<file path="config.mk">
export PLATFORM = asap7
export DESIGN_NAME = alu_op_decode_idex
export DESIGN_NICKNAME = d
export VERILOG_FILES = /design/src/rtl/alu_op_decode_idex.sv
export SDC_FILE = /design/constraint.sdc
export NUM_CORES = 1
export LEC_CHECK = 0
export BUFFER_PORTS_ARGS = -buffer_cell BUFx2_ASAP7_75t_R
export CORE_MARGIN = 1
export CORE_UTILIZATION = 54
export CORNER = TC
export CTS_BUF_LIST = BUFx4_ASAP7_75t_R
export CTS_CLUSTER_DIAMETER = 5
export DETAILED_ROUTE_END_ITERATION = 8
export PLACE_DENSITY_LB_ADDON = 0.1
export SLEW_MARGIN = 20
export SYNTH_ARGS = -nofsm -noshare
export SYNTH_HDL_FRONTEND = slang
export SYNTH_SLANG_ARGS = --single-unit
</file>
<file path="constraint.sdc">
# times in ps, capacitances in fF
create_clock -name clk -period 270 [get_ports clk]
set_clock_uncertainty 15 [all_clocks]
set_input_delay 13.5 -clock clk [delete_from_list [all_inputs] [get_ports clk]]
set_output_delay 13.5 -clock clk [all_outputs]
set_load 0.5 [all_outputs]
</file>
<file path="src/rtl/alu_op_decode_idex.sv">
// rtl/alu_op_decode_idex.sv - ID/EX stage: ALU opcode/operand decode and pipeline latch
// Optional: SHIFT_VARIABLE_EN enables sllv/srlv/srav decode.
module alu_op_decode_idex #(
  parameter int          DATA_W   = 32,
  parameter logic [4:0]  RESET_OP = 5'b00000
) (
  input  logic              clk,
  input  logic              rst_n,
  input  logic              id_valid,
  input  logic [DATA_W-1:0] id_instr,
  input  logic [DATA_W-1:0] id_rs_data,
  input  logic [DATA_W-1:0] id_rt_data,
  input  logic              stall,
  input  logic              flush,
  output logic              ex_valid,
  output logic [4:0]        ex_alu_op,
  output logic [4:0]        ex_shamt,
  output logic [DATA_W-1:0] ex_arg1,
  output logic [DATA_W-1:0] ex_arg2,
  output logic [DATA_W-1:0] ex_store_data,
  output logic [4:0]        ex_dest,
  output logic              ex_reg_write,
  output logic              ex_mem_read,
  output logic              ex_mem_write,
  output logic              ex_branch,
  output logic              ex_illegal
);

  localparam logic [4:0] ALU_ADD = 5'b00000;
  localparam logic [4:0] ALU_SUB = 5'b00001;
  localparam logic [4:0] ALU_AND = 5'b00010;
  localparam logic [4:0] ALU_OR  = 5'b00011;
  localparam logic [4:0] ALU_NOR = 5'b00100;
  localparam logic [4:0] ALU_SLL = 5'b00101;
  localparam logic [4:0] ALU_SRL = 5'b00110;
  localparam logic [4:0] ALU_SRA = 5'b00111;
  localparam logic [4:0] ALU_SLT = 5'b01000;

  logic [5:0]        w_opcode;
  logic [5:0]        w_funct;
  logic [4:0]        w_rt;
  logic [4:0]        w_rd;
  logic [4:0]        w_sh;
  logic [15:0]       w_imm;
  logic [DATA_W-1:0] w_sext;
  logic [DATA_W-1:0] w_zext;

  assign w_opcode = id_instr[31:26];
  assign w_rt     = id_instr[20:16];
  assign w_rd     = id_instr[15:11];
  assign w_sh     = id_instr[10:6];
  assign w_funct  = id_instr[5:0];
  assign w_imm    = id_instr[15:0];
  assign w_sext   = {{(DATA_W-16){w_imm[15]}}, w_imm};
  assign w_zext   = {{(DATA_W-16){1'b0}}, w_imm};

  logic [4:0]        w_alu_op;
  logic [4:0]        w_shamt;
  logic [DATA_W-1:0] w_arg1;
  logic [DATA_W-1:0] w_arg2;
  logic [4:0]        w_dest;
  logic              w_wr;
  logic              w_mem_read;
  logic              w_mem_write;
  logic              w_branch;
  logic              w_illegal;
  logic              w_reg_write;

  always_comb begin
    w_alu_op    = ALU_ADD;
    w_shamt     = 5'd0;
    w_arg1      = id_rs_data;
    w_arg2      = id_rt_data;
    w_dest      = w_rt;
    w_wr        = 1'b0;
    w_mem_read  = 1'b0;
    w_mem_write = 1'b0;
    w_branch    = 1'b0;
    w_illegal   = 1'b0;
    case (w_opcode)
      6'h00: begin
        w_dest = w_rd;
        w_wr   = 1'b1;
        case (w_funct)
          6'h20, 6'h21: w_alu_op = ALU_ADD;
          6'h22, 6'h23: w_alu_op = ALU_SUB;
          6'h24:        w_alu_op = ALU_AND;
          6'h25:        w_alu_op = ALU_OR;
          6'h27:        w_alu_op = ALU_NOR;
          6'h2A:        w_alu_op = ALU_SLT;
          6'h00: begin w_alu_op = ALU_SLL; w_shamt = w_sh; end
          6'h02: begin w_alu_op = ALU_SRL; w_shamt = w_sh; end
          6'h03: begin w_alu_op = ALU_SRA; w_shamt = w_sh; end
`ifdef SHIFT_VARIABLE_EN
          6'h04: begin w_alu_op = ALU_SLL; w_shamt = id_rs_data[4:0]; end
          6'h06: begin w_alu_op = ALU_SRL; w_shamt = id_rs_data[4:0]; end
          6'h07: begin w_alu_op = ALU_SRA; w_shamt = id_rs_data[4:0]; end
`endif
          default: begin w_illegal = 1'b1; w_wr = 1'b0; end
        endcase
      end
      6'h08, 6'h09: begin w_arg2 = w_sext; w_wr = 1'b1; end
      6'h0A: begin w_alu_op = ALU_SLT; w_arg2 = w_sext; w_wr = 1'b1; end
      6'h0C: begin w_alu_op = ALU_AND; w_arg2 = w_zext; w_wr = 1'b1; end
      6'h0D: begin w_alu_op = ALU_OR;  w_arg2 = w_zext; w_wr = 1'b1; end
      6'h0F: begin
        w_arg1 = '0;
        w_arg2 = {w_imm, 16'h0000};
        w_wr   = 1'b1;
      end
      6'h23: begin w_arg2 = w_sext; w_wr = 1'b1; w_mem_read = 1'b1; end
      6'h2B: begin w_arg2 = w_sext; w_mem_write = 1'b1; end
      6'h04: begin w_alu_op = ALU_SUB; w_branch = 1'b1; end
      default: w_illegal = 1'b1;
    endcase
  end

  // $zero is never written, so a no-op like 0x00000000 is a harmless valid sll
  assign w_reg_write = w_wr && (w_dest != 5'd0);

  logic              r_valid;
  logic [4:0]        r_alu_op;
  logic [4:0]        r_shamt;
  logic [DATA_W-1:0] r_arg1;
  logic [DATA_W-1:0] r_arg2;
  logic [DATA_W-1:0] r_store_data;
  logic [4:0]        r_dest;
  logic              r_reg_write;
  logic              r_mem_read;
  logic              r_mem_write;
  logic              r_branch;
  logic              r_illegal;

  always_ff @(posedge clk) begin
    if (!rst_n || flush) begin
      r_valid      <= 1'b0;
      r_alu_op     <= RESET_OP;
      r_shamt      <= 5'd0;
      r_arg1       <= '0;
      r_arg2       <= '0;
      r_store_data <= '0;
      r_dest       <= 5'd0;
      r_reg_write  <= 1'b0;
      r_mem_read   <= 1'b0;
      r_mem_write  <= 1'b0;
      r_branch     <= 1'b0;
      r_illegal    <= 1'b0;
    end else if (!stall) begin
      r_valid      <= id_valid;
      r_alu_op     <= w_alu_op;
      r_shamt      <= w_shamt;
      r_arg1       <= w_arg1;
      r_arg2       <= w_arg2;
      r_store_data <= id_rt_data;
      r_dest       <= w_dest;
      r_reg_write  <= id_valid && w_reg_write;
      r_mem_read   <= id_valid && w_mem_read;
      r_mem_write  <= id_valid && w_mem_write;
      r_branch     <= id_valid && w_branch;
      r_illegal    <= id_valid && w_illegal;
    end
  end

  assign ex_valid      = r_valid;
  assign ex_alu_op     = r_alu_op;
  assign ex_shamt      = r_shamt;
  assign ex_arg1       = r_arg1;
  assign ex_arg2       = r_arg2;
  assign ex_store_data = r_store_data;
  assign ex_dest       = r_dest;
  assign ex_reg_write  = r_reg_write;
  assign ex_mem_read   = r_mem_read;
  assign ex_mem_write  = r_mem_write;
  assign ex_branch     = r_branch;
  assign ex_illegal    = r_illegal;

endmodule

</file>
==> reports/summary.txt, run 1 <==
Finished Layout Cells -> 1202
Num CTS Buffers -> 17
CTS tree -> built
Setup Crit Path Kind -> in -> reg
Post-Synthesis Cell Area -> 85.4 sq um
Synth top cells by count -> INVx1 (132), DFFHQNx1 (116), OA211x2 (91)
drt wl/cell -> 1.89 um
status -> finished clean
Detailed Route Iter0 Violations -> 222
Arr. time, crit path -> 269 ps
largest net degree at the start of global routing -> 157
Worst EP required -> 314 ps
post-synthesis simple-gate area fraction -> 20.5%
ys async rst share -> 0%
hold crit path type -> in -> reg
Synth area leader -> DFFHQNx1
CP endpoint kind -> flop
share of layout cells above drive strength 1 -> 60.0%
post-synthesis compound-gate area fraction -> 27.3%
final setup fails -> 0
FP Rows -> 46
xor/xnor share of the synthesized area -> 0%
Yosys reg bits -> 116
antenna-violating nets left -> 0
Avg Cell Area, Syn -> 0.120 sq um
Yosys top cell area share -> 39.6%
clock sinks -> 116
post-CTS setup buffers -> 0
pwr dens -> 9370 nW/um^2
GRT overflow -> 0
post-layout util -> 76.2%
diode count -> 0
Synth Net Count -> 812
num ports -> 218
post-route DRC violation count -> 0
H-tree Lvls -> 4
Area Overhead vs Synth -> 38.7%
Max IR drop VDD -> 0.00373 V
design area -> 119 sq um
adder-cell share of the synthesized area -> 0%
Total GRT Usage -> 12.9%
placed cell count -> 967
minimum clock period -> 225 ps
TritonRoute pass-1 iters -> 4
Slew Limit Headroom -> 25.6%
clock buffer depth -> 2
post-synthesis sequential area ratio -> 39.6%
most used standard cell by instance count after synthesis -> INVx1
Cell Area, Placed -> 101 sq um
Max Cap Viol -> 0
Final Max Slew Viols -> 0
fmax -> 4440 MHz
Port Buf Inserts -> 211
core area -> 156 sq um
RSZ-0062 raised after global routing -> false
starting density of the core -> 54.9%
ys flop type -> DFFHQNx1
Worst Path Max Fanout -> 16
vias per std cell -> 6.66
die area -> 212 sq um
global-route wire length before repair -> 3540 um
clock-pin slew on the worst setup and hold paths -> 21 ps
Yosys cell types -> 32
largest family of logic cells by synthesized area -> compound AO/OA/AOI/OAI gates
power consumption -> 0.00111 W
Fin. Hold Viols -> 0
clock latency reported for the late side of the worst-skew pair -> 73 ps
M3 routed WL -> 1130 um
Root Driver -> BUFx4
wl on M2 -> 771 um
via count -> 8001
die width -> 14.6 um
Worst-Margin Slew -> 238 ps
Synth Instances -> 711
total wire length -> 2270 um
M4 WL post-DR -> 266 um
fin crit share -> 83.5%
die height -> 14.6 um
Syn. warnings -> 1
Placer Congestion -> 0.568
number of global-route vias before repair -> 7676
Worst Setup Start Kind -> input pin
setup TNS -> 0 ps
Final HPWL DP -> 1500 um
fin nets -> 1199
leak pwr -> 111 nW
synth top area cells -> DFFHQNx1 (40%), OA211x2 (12%), INVx1 (6.8%), AO21x1 (6.1%), AND2x2 (5.1%)
==> where the power goes <==
group / total (W) / leakage (nW) / switching, W / internal (W)
registers: 0.000535 / 25.8 / 0.00000696 / 0.000528
logic: 0.000239 / 81.7 / 0.000102 / 0.000137
clock network: 0.000337 / 3.14 / 0.000197 / 0.000140
total: 0.00111 / 111 / 0.000306 / 0.000804
==> registers in the layout, summed over array words and instances, names as in the netlist <==
signal	cells
ex_store_data	32
ex_valid	1
ex_illegal	1
ex_mem_read	1
ex_mem_write	1
ex_arg2	32
ex_reg_write	1
ex_shamt	5
ex_dest	5
ex_arg1	32
ex_alu_op	4
ex_branch	1
==> area by class of cell <==
class                   instances  area (sq um)
tie cells                       1        0.0437
fillers                       770          37.1
clock inverters                12         0.846
flip-flops and latches        116          33.8
multi-input cells             398          40.9
inverters                     132          5.79
well taps                      92          2.68
repair buffers                432          32.5
clock buffers                  19          1.94
==> path summary, 6_finish.rpt <==
check | from | end | slack, ps | cells after the start
setup / recovery | id_instr[26] | ex_arg2[11] | 45 | 8
hold reg to reg | ex_illegal | ex_illegal | 54 | 2
hold / removal | id_rt_data[27] | ex_arg2[27] | 5 | 4
setup reg to reg | ex_arg2[11] | ex_arg2[11] | 108 | 4
==> worst max-delay path, stage by stage <==
cell and delay (ps):
BUFx2 14, BUFx2 33, NAND3x1 14, OA31x2 30, OA21x2 37, NOR2x1 57, OA211x2 47, BUFx2 19
==> cells by family (layout without fill, tap and decap cells) <==
logic type	after synthesis	after routing
flip-flops	116	116
buffers and inverters	196	595
other	1	1
AO/OA/AOI/OAI	206	206
AND/OR/NAND/NOR	192	192
==> metal layers <==
metal	vias up	track usage, %	share of wire, %
M1	3179	-	-
M2	4108	26.5	34
M3	572	27.2	50
M4	142	5.23	12
M5	0	3.84	4.5
M6	0	0	0
M7	-	0	0
==> stage by stage <==
step	hold WS, ps	setup slack [ps]
after floorplan	9.04	35.1
after global placement	29.5	7.45
after detailed placement	31.2	3.86
after CTS	0.0638	50.9
after global routing	0.477	43.0
final	4.91	44.7
==> repair_timing <==
action,CTS,global route
hold buffers,196,8
gates resized for setup,0,0
hold endpoints to repair,115,6
==> layout by cell type, fill, tap and decap left out, types with 2 or more instances in the layout <==
master / count
AO221x1: 16
INVx1: 131
OR2x2: 33
OR3x1: 7
DFFHQNx1: 116
OR4x1: 19
INVx4: 3
NAND2x1: 27
AND3x1: 35
OA21x2: 20
OR5x1: 2
BUFx2: 414
INVx2: 8
OA211x2: 91
BUFx3: 9
AND5x1: 2
AO22x1: 5
AO21x1: 60
NOR2x1: 7
AO32x1: 4
BUFx4: 20
BUFx6f: 7
OA31x2: 5
AND2x2: 50
AOI221x1: 2
AND4x1: 6
Note: power is estimated with default switching activity, not from simulation.
==> inputs of run 2 (changes only) <==
Clock period 270 ps to 220 ps, I/O delays scaled along.
==> run 2 against run 1 <==
Register-to-register slack lost 51 ps. Sequential power is 23% higher. Clock power rose by 23%. Power rose by 24%. Cell area rose by 2.1%. Sequential share of layout area is 0.59 points lower. Count of clock-buffer cells in the layout increased by 1. Global-route usage increased by 0.28 points. Critical endpoint is now ex_alu_op[1]. First-iteration DRC count is 27% higher. Worst setup slack worse by 38 ps. Die area is the same. Utilization grew 1.6 points.
==> reports/summary.txt, run 2 (synthesis gave the netlist of run 1 again) <==
Fin Hold WS -> 3.18 ps (-1.73 ps)
GRT overflow -> 0 (unchanged)
design area -> 121 sq um (+2.1%)
CP endpoint kind -> flop
hold crit path type -> in -> reg
die area -> 212 sq um (unchanged)
drt wl/cell -> 1.90 um (+0.53%)
fin crit share -> 97.1%
most common cell after layout, fill and taps aside -> BUFx2
number of global-route vias before repair -> 7859 (+2.4%)
Port Buf Inserts -> 211 (unchanged)
H-tree Lvls -> 4 (unchanged)
die height -> 14.6 um (unchanged)
diode count -> 0 (unchanged)
largest net degree at the start of global routing -> 76 (-52%)
clock latency reported for the late side of the worst-skew pair -> 72 ps (about the same)
starting density of the core -> 54.9% (unchanged)
setup TNS -> 0 ps (unchanged)
Worst-Margin Slew -> 103 ps (-135 ps)
Root Driver -> BUFx4
# fillers -> 760 (-1.3%)
Worst Setup Start Kind -> input pin
share of layout cells above drive strength 1 -> 61.0% (+1.0 points)
Fin. Hold Viols -> 0 (unchanged)
Setup WS post-layout -> 6.33 ps (-38.3 ps)
Arr. time, crit path -> 257 ps (-12 ps)
combinational share of power -> 22.0% (+0.5 points)
most common cell type on the critical path -> BUFx2
Max IR drop VDD -> 0.00429 V (+15%)
Num CTS Buffers -> 17 (unchanged)
post-layout util -> 77.8% (+1.6 points)
Int Power -> 0.00100 W (+24%)
final setup fails -> 0 (unchanged)
Hold Buf Count CTS -> 195 (-0.51%)
crit-path max cell delay -> 58 ps (about the same)
core area -> 156 sq um (unchanged)
Psw -> 0.000374 W (+22%)
Seq pwr share -> 47.7% (-0.4 points)
minimum clock period -> 214 ps
TritonRoute pass-1 iters -> 4 (unchanged)
Placer Congestion -> 0.562 (-1.2%)
CTS resizes -> 0 (unchanged)
status -> finished clean
Final Max Slew Viols -> 0 (unchanged)
Area Overhead vs Synth -> 41.7%
FP Rows -> 46 (unchanged)
Detailed Route Iter0 Violations -> 283 (+27%)
highest-count cells in the layout ignoring fill and taps -> BUFx2 (421), INVx1 (131), DFFHQNx1 (116), OA211x2 (91), AO21x1 (60)
M4 WL post-DR -> 271 um (+1.9%)
CP max-delay cell -> OR4x2
Worst Path Max Fanout -> 6 (-10)
RSZ-0062 raised after global routing -> false
pwr dens -> 11400 nW/um^2 (+21%)
Cell Area, Placed -> 103 sq um (+2.0%)
Max Cap Viol -> 0 (unchanged)
Worst EP required -> 263 ps (-51 ps)
leak pwr -> 114 nW (+3.3%)
antenna-violating nets left -> 0 (unchanged)
vias per std cell -> 6.74 (+1.2%)
Setup Crit Path Kind -> in -> reg
Slew Limit Headroom -> 67.7% (+42 points)
post-route DRC violation count -> 0 (unchanged)
total wire length -> 2340 um (+3.0%)
post-CTS setup buffers -> 0 (unchanged)
CTS tree -> built
Total GRT Usage -> 13.2% (+0.28 points)
fmax -> 4680 MHz
global-route wire length before repair -> 3630 um (+2.6%)
die width -> 14.6 um (unchanged)
via count -> 8291 (+3.6%)
clock sinks -> 116 (unchanged)
critical-path cell list -> BUFx2 -> BUFx2 -> OR4x2 -> OR4x1 -> BUFx2 -> AO21x1 -> BUFx2 -> AO221x1 -> INVx1
Place WS -> -25.6 ps (-29.5 ps)
num ports -> 218 (unchanged)
wl on M2 -> 770 um (-0.13%)
Final HPWL DP -> 1550 um (+3.6%)
switching portion of total power -> 27.2% (-0.34 points)
M3 routed WL -> 1160 um (+3.0%)
clock buffer depth -> 2 (unchanged)
clock share of power -> 30.3% (about the same)
clock-pin slew on the worst setup and hold paths -> 20 ps (about the same)
fin nets -> 1228 (+2.4%)
-- run 2: changes by cell type in the layout (fill, tap and decap cells not counted) --
cell,before,now
BUFx4,20,21
INVx2,8,6
BUFx10,0,1
INVx4,3,1
INVx3,1,4
BUFx6f,7,12
BUFx24,1,0
BUFx3,9,26
BUFx2,414,421
-- run 2: worst paths after layout --
kind,endpoint,slack [ps],startpoint,depth (start not counted)
worst max-delay path,ex_alu_op[1],6,id_instr[26],9
worst min-delay path,ex_arg2[27],3,id_rt_data[27],4
worst max register to register,ex_arg2[11],57,ex_arg2[11],4
worst min register to register,ex_alu_op[1],59,ex_alu_op[1],2
-- run 2: metrics by stage --
| stage | instances | power, W |
|---|---|---|
| CTS | 1215 | 0.00137 |
| detailed placement | 989 | 0.000921 |
| global placement | 989 | 0.000917 |
| finish | 1231 | 0.00138 |
| global route | 1231 | 0.00141 |
| floorplan | 711 | 0.000841 |
-- run 2: layout make-up --
class	count	area, sq um	share of cell area (%)
repair buffers	461	35.0	28.9
multi-input cells	398	40.9	33.8
clock buffers	20	2.04	1.69
inverters	132	5.79	4.78
tie cells	1	0.0437	0.0361
clock inverters	11	0.773	0.638
well taps	92	2.68	2.22
flip-flops and latches	116	33.8	27.9
-- run 2: power groups by stage --
stage | clock network (W) | logic, W | registers (W)
floorplan | 0 | 0.000161 | 0.000680
global placement | 0 | 0.000237 | 0.000681
detailed placement | 0 | 0.000240 | 0.000681
CTS | 0.000420 | 0.000295 | 0.000656
global route | 0.000439 | 0.000317 | 0.000657
finish | 0.000416 | 0.000303 | 0.000656
-- run 2: critical path: cells and delay by family --
family / cells / cell delay [ps]
compound gates: 2 / 49
buf+inv: 5 / 92
simple gates: 2 / 103
-- run 2: routing by layer --
layer / global-route usage [%] / share of wire, % / up-vias
M5: 4.79 / 5.6 / 0
M7: 0 / 0 / -
M2: 27.4 / 33 / 4295
M6: 0 / 0 / 0
M4: 4.66 / 12 / 142
M1: - / - / 3237
M3: 27.4 / 50 / 617
==> inputs of run 3 (changes only) <==
Clock period 220 ps to 230 ps, I/O delays scaled along.
==> run 3 against run 2 <==
Non-clock buffer count down 15. Register-to-register slack improved by 11 ps. Count of clock-buffer cells in the layout did not move. First-iteration DRC count is 7.1% lower. Clock power shrank 3%. Sequential share of layout area grew 0.24 points. Global-route usage decreased by 0.16 points. Highest routed layer unchanged. Die area unchanged. Worst setup slack got worse by 5.7 ps. Combinational power fell by 5%. Power decreased by 4.3%.
==> reports/summary.txt, run 3 (synthesis gave the netlist of run 1 again) <==
Detailed Route Iter0 Violations -> 263 (-7.1%)
FP Rows -> 46 (unchanged)
leak pwr -> 113 nW (-1.2%)
RSZ-0062 raised after global routing -> false
total wire length -> 2310 um (-1.2%)
GRT overflow -> 0 (unchanged)
die area -> 212 sq um (unchanged)
Final HPWL DP -> 1540 um (-0.53%)
critical path depth -> 8 (-1)
Worst EP required -> 279 ps (+17 ps)
fmax -> 4360 MHz
global-route wire length before repair -> 3610 um (-0.63%)
Worst Setup Start Kind -> input pin
Total GRT Usage -> 13.0% (-0.16 points)
clock share of power -> 30.5% (+0.2 points)
fin nets -> 1213 (-1.2%)
power consumption -> 0.00132 W (-4.3%)
footprint of the multi-input gates -> 40.9 sq um (unchanged)
Placer Congestion -> 0.575 (+2.3%)
crit-path max cell delay -> 58 ps (about the same)
num ports -> 218 (unchanged)
fin crit share -> 99.7%
Arr. time, crit path -> 279 ps (+22 ps)
wl on M2 -> 754 um (-2.1%)
Setup WS post-layout -> 0.675 ps (-5.65 ps)
Worst-Margin Slew -> 182 ps (+78.4 ps)
CTS tree -> built
Max IR drop VDD -> 0.00469 V (+9.4%)
minimum clock period -> 229 ps
post-CTS setup buffers -> 0 (unchanged)
worst path bufs/invs -> 4 (-1)
CP max-delay cell -> OR5x1
Seq pwr share -> 47.7% (about the same)
Int Power -> 0.000956 W (-4.5%)
post-route DRC violation count -> 0 (unchanged)
reg2reg start -> ex_arg2[12]
Worst Hold End -> ex_arg2[24]
drt wl/cell -> 1.89 um (-0.11%)
worst reg2reg path depth -> 4 (unchanged)
Psw -> 0.000360 W (-3.7%)
Setup Crit Path Kind -> in -> reg
combinational share of power -> 21.8% (-0.2 points)
starting density of the core -> 54.9% (unchanged)
placed cell count -> 982 (-0.71%)
H-tree Lvls -> 4 (unchanged)
# fillers -> 787 (+3.6%)
Place WS -> -22.0 ps (+3.68 ps)
Hold Path Origin -> id_rt_data[24]
M4 WL post-DR -> 264 um (-2.6%)
reg2reg setup slack -> 67 ps (+11 ps)
Root Driver -> BUFx4
die height -> 14.6 um (unchanged)
clock latency reported for the late side of the worst-skew pair -> 72 ps (about the same)
switching portion of total power -> 27.4% (+0.16 points)
pwr dens -> 11000 nW/um^2 (-3.5%)
die width -> 14.6 um (unchanged)
Slew Limit Headroom -> 43.2% (-24 points)
Area Overhead vs Synth -> 40.5%
final setup fails -> 0 (unchanged)
clock buffer depth -> 2 (unchanged)
Port Buf Inserts -> 211 (unchanged)
Final Max Slew Viols -> 0 (unchanged)
Finished Layout Cells -> 1217 (-1.1%)
WHS Path Cells -> 4 (unchanged)
core area -> 156 sq um (unchanged)
status -> finished clean
largest net degree at the start of global routing -> 116 (+53%)
diode count -> 0 (unchanged)
Worst Path Max Fanout -> 37 (+31)
most common cell type on the critical path -> BUFx2
Num CTS Buffers -> 17 (unchanged)
Top Family by Delay on Critical Path -> buffers and inverters
antenna-violating nets left -> 0 (unchanged)
critical-path cell list -> BUFx2 -> BUFx2 -> NAND2x1 -> OR5x1 -> BUFx6f -> OA211x2 -> OA211x2 -> BUFx2
Reg area -> 33.8 sq um (unchanged)
M3 routed WL -> 1160 um (-0.43%)
TritonRoute pass-1 iters -> 6 (+2)
Max Cap Viol -> 0 (unchanged)
Fin. Hold Viols -> 0 (unchanged)
number of global-route vias before repair -> 7775 (-1.1%)
share of layout cells above drive strength 1 -> 60.5% (-0.49 points)
hold crit path type -> in -> reg
highest-count cells in the layout ignoring fill and taps -> BUFx2 (413), INVx1 (131), DFFHQNx1 (116), OA211x2 (91), AO21x1 (60)
clock sinks -> 116 (unchanged)
vias per std cell -> 6.73 (-0.12%)
via count -> 8187 (-1.3%)
clock-pin slew on the worst setup and hold paths -> 20 ps (about the same)
most common cell after layout, fill and taps aside -> BUFx2
R2R Path End -> ex_arg2[12]
CP endpoint kind -> flop
run 3: changes by cell type in the layout (fill, tap and decap cells not counted):
cell    previous run  this run
BUFx24             0         1
BUFx6f            12         8
INVx3              4         3
BUFx2            421       413
INVx2              6         8
BUFx3             26        22
run 3: final cells by class:
cell class,count,share of cell area (%)
flip-flops and latches,116,28.2
well taps,92,2.24
multi-input cells,398,34.1
repair buffers,446,28.3
tie cells,1,0.0364
clock inverters,12,0.680
clock buffers,20,1.70
inverters,132,4.82
run 3: tightest hold or removal path, delay by kind of cell:
kind            cells  cell delay, ps
compound gates      2              47
buf+inv             2              30
run 3: per-stage QoR:
stage | cell area, sq um | setup TNS (ps) | hold slack, ps | util, %
5_1_grt | 120 | 0 | 0.335 | 77.1
3_3_place_gp | 102 | -437 | 27.9 | 65.8
2_1_floorplan | 85.4 | -4.32 | 7.04 | -
4_1_cts | 119 | 0 | 0.130 | 76.5
3_5_place_dp | 102 | -708 | 28.5 | 65.8
6_report | 120 | 0 | 4.36 | 77.1
run 3: metal layers:
layer / track usage, % / vias up / share of wire [%]
M7: 0 / - / 0
M6: 0 / 0 / 0
M5: 4.73 / 0 / 5.6
M4: 4.66 / 149 / 11
M3: 27.6 / 636 / 50
M2: 26.3 / 4194 / 33
M1: - / 3208 / -
run 3: what timing repair did:
| item | in CTS | in global routing |
|---|---|---|
| hold buffers | 190 | 13 |
| endpoints found under the hold margin | 115 | 12 |
| gates resized for setup | 0 | 0 |
run 3: worst max-delay path by stage:
stage	slack, ps	end	startpoint
6_report	0.7	ex_arg2[26]	id_instr[26]
5_1_grt	8	ex_arg2[26]	id_instr[26]
4_1_cts	34	ex_arg2[14]	id_instr[29]
3_5_place_dp	-22	ex_arg2[24]	id_instr[26]
3_3_place_gp	-17	ex_arg2[25]	id_instr[26]
2_1_floorplan	-1	ex_arg2[19]	id_instr[27]
run 3: power by group through the flow:
stage          registers [W]  clock network (W)  logic, W
3_3_place_gp        0.000651                  0  0.000224
5_1_grt             0.000628           0.000422  0.000299
4_1_cts             0.000628           0.000402  0.000279
3_5_place_dp        0.000651                  0  0.000227
2_1_floorplan       0.000650                  0  0.000152
6_report            0.000628           0.000402  0.000287
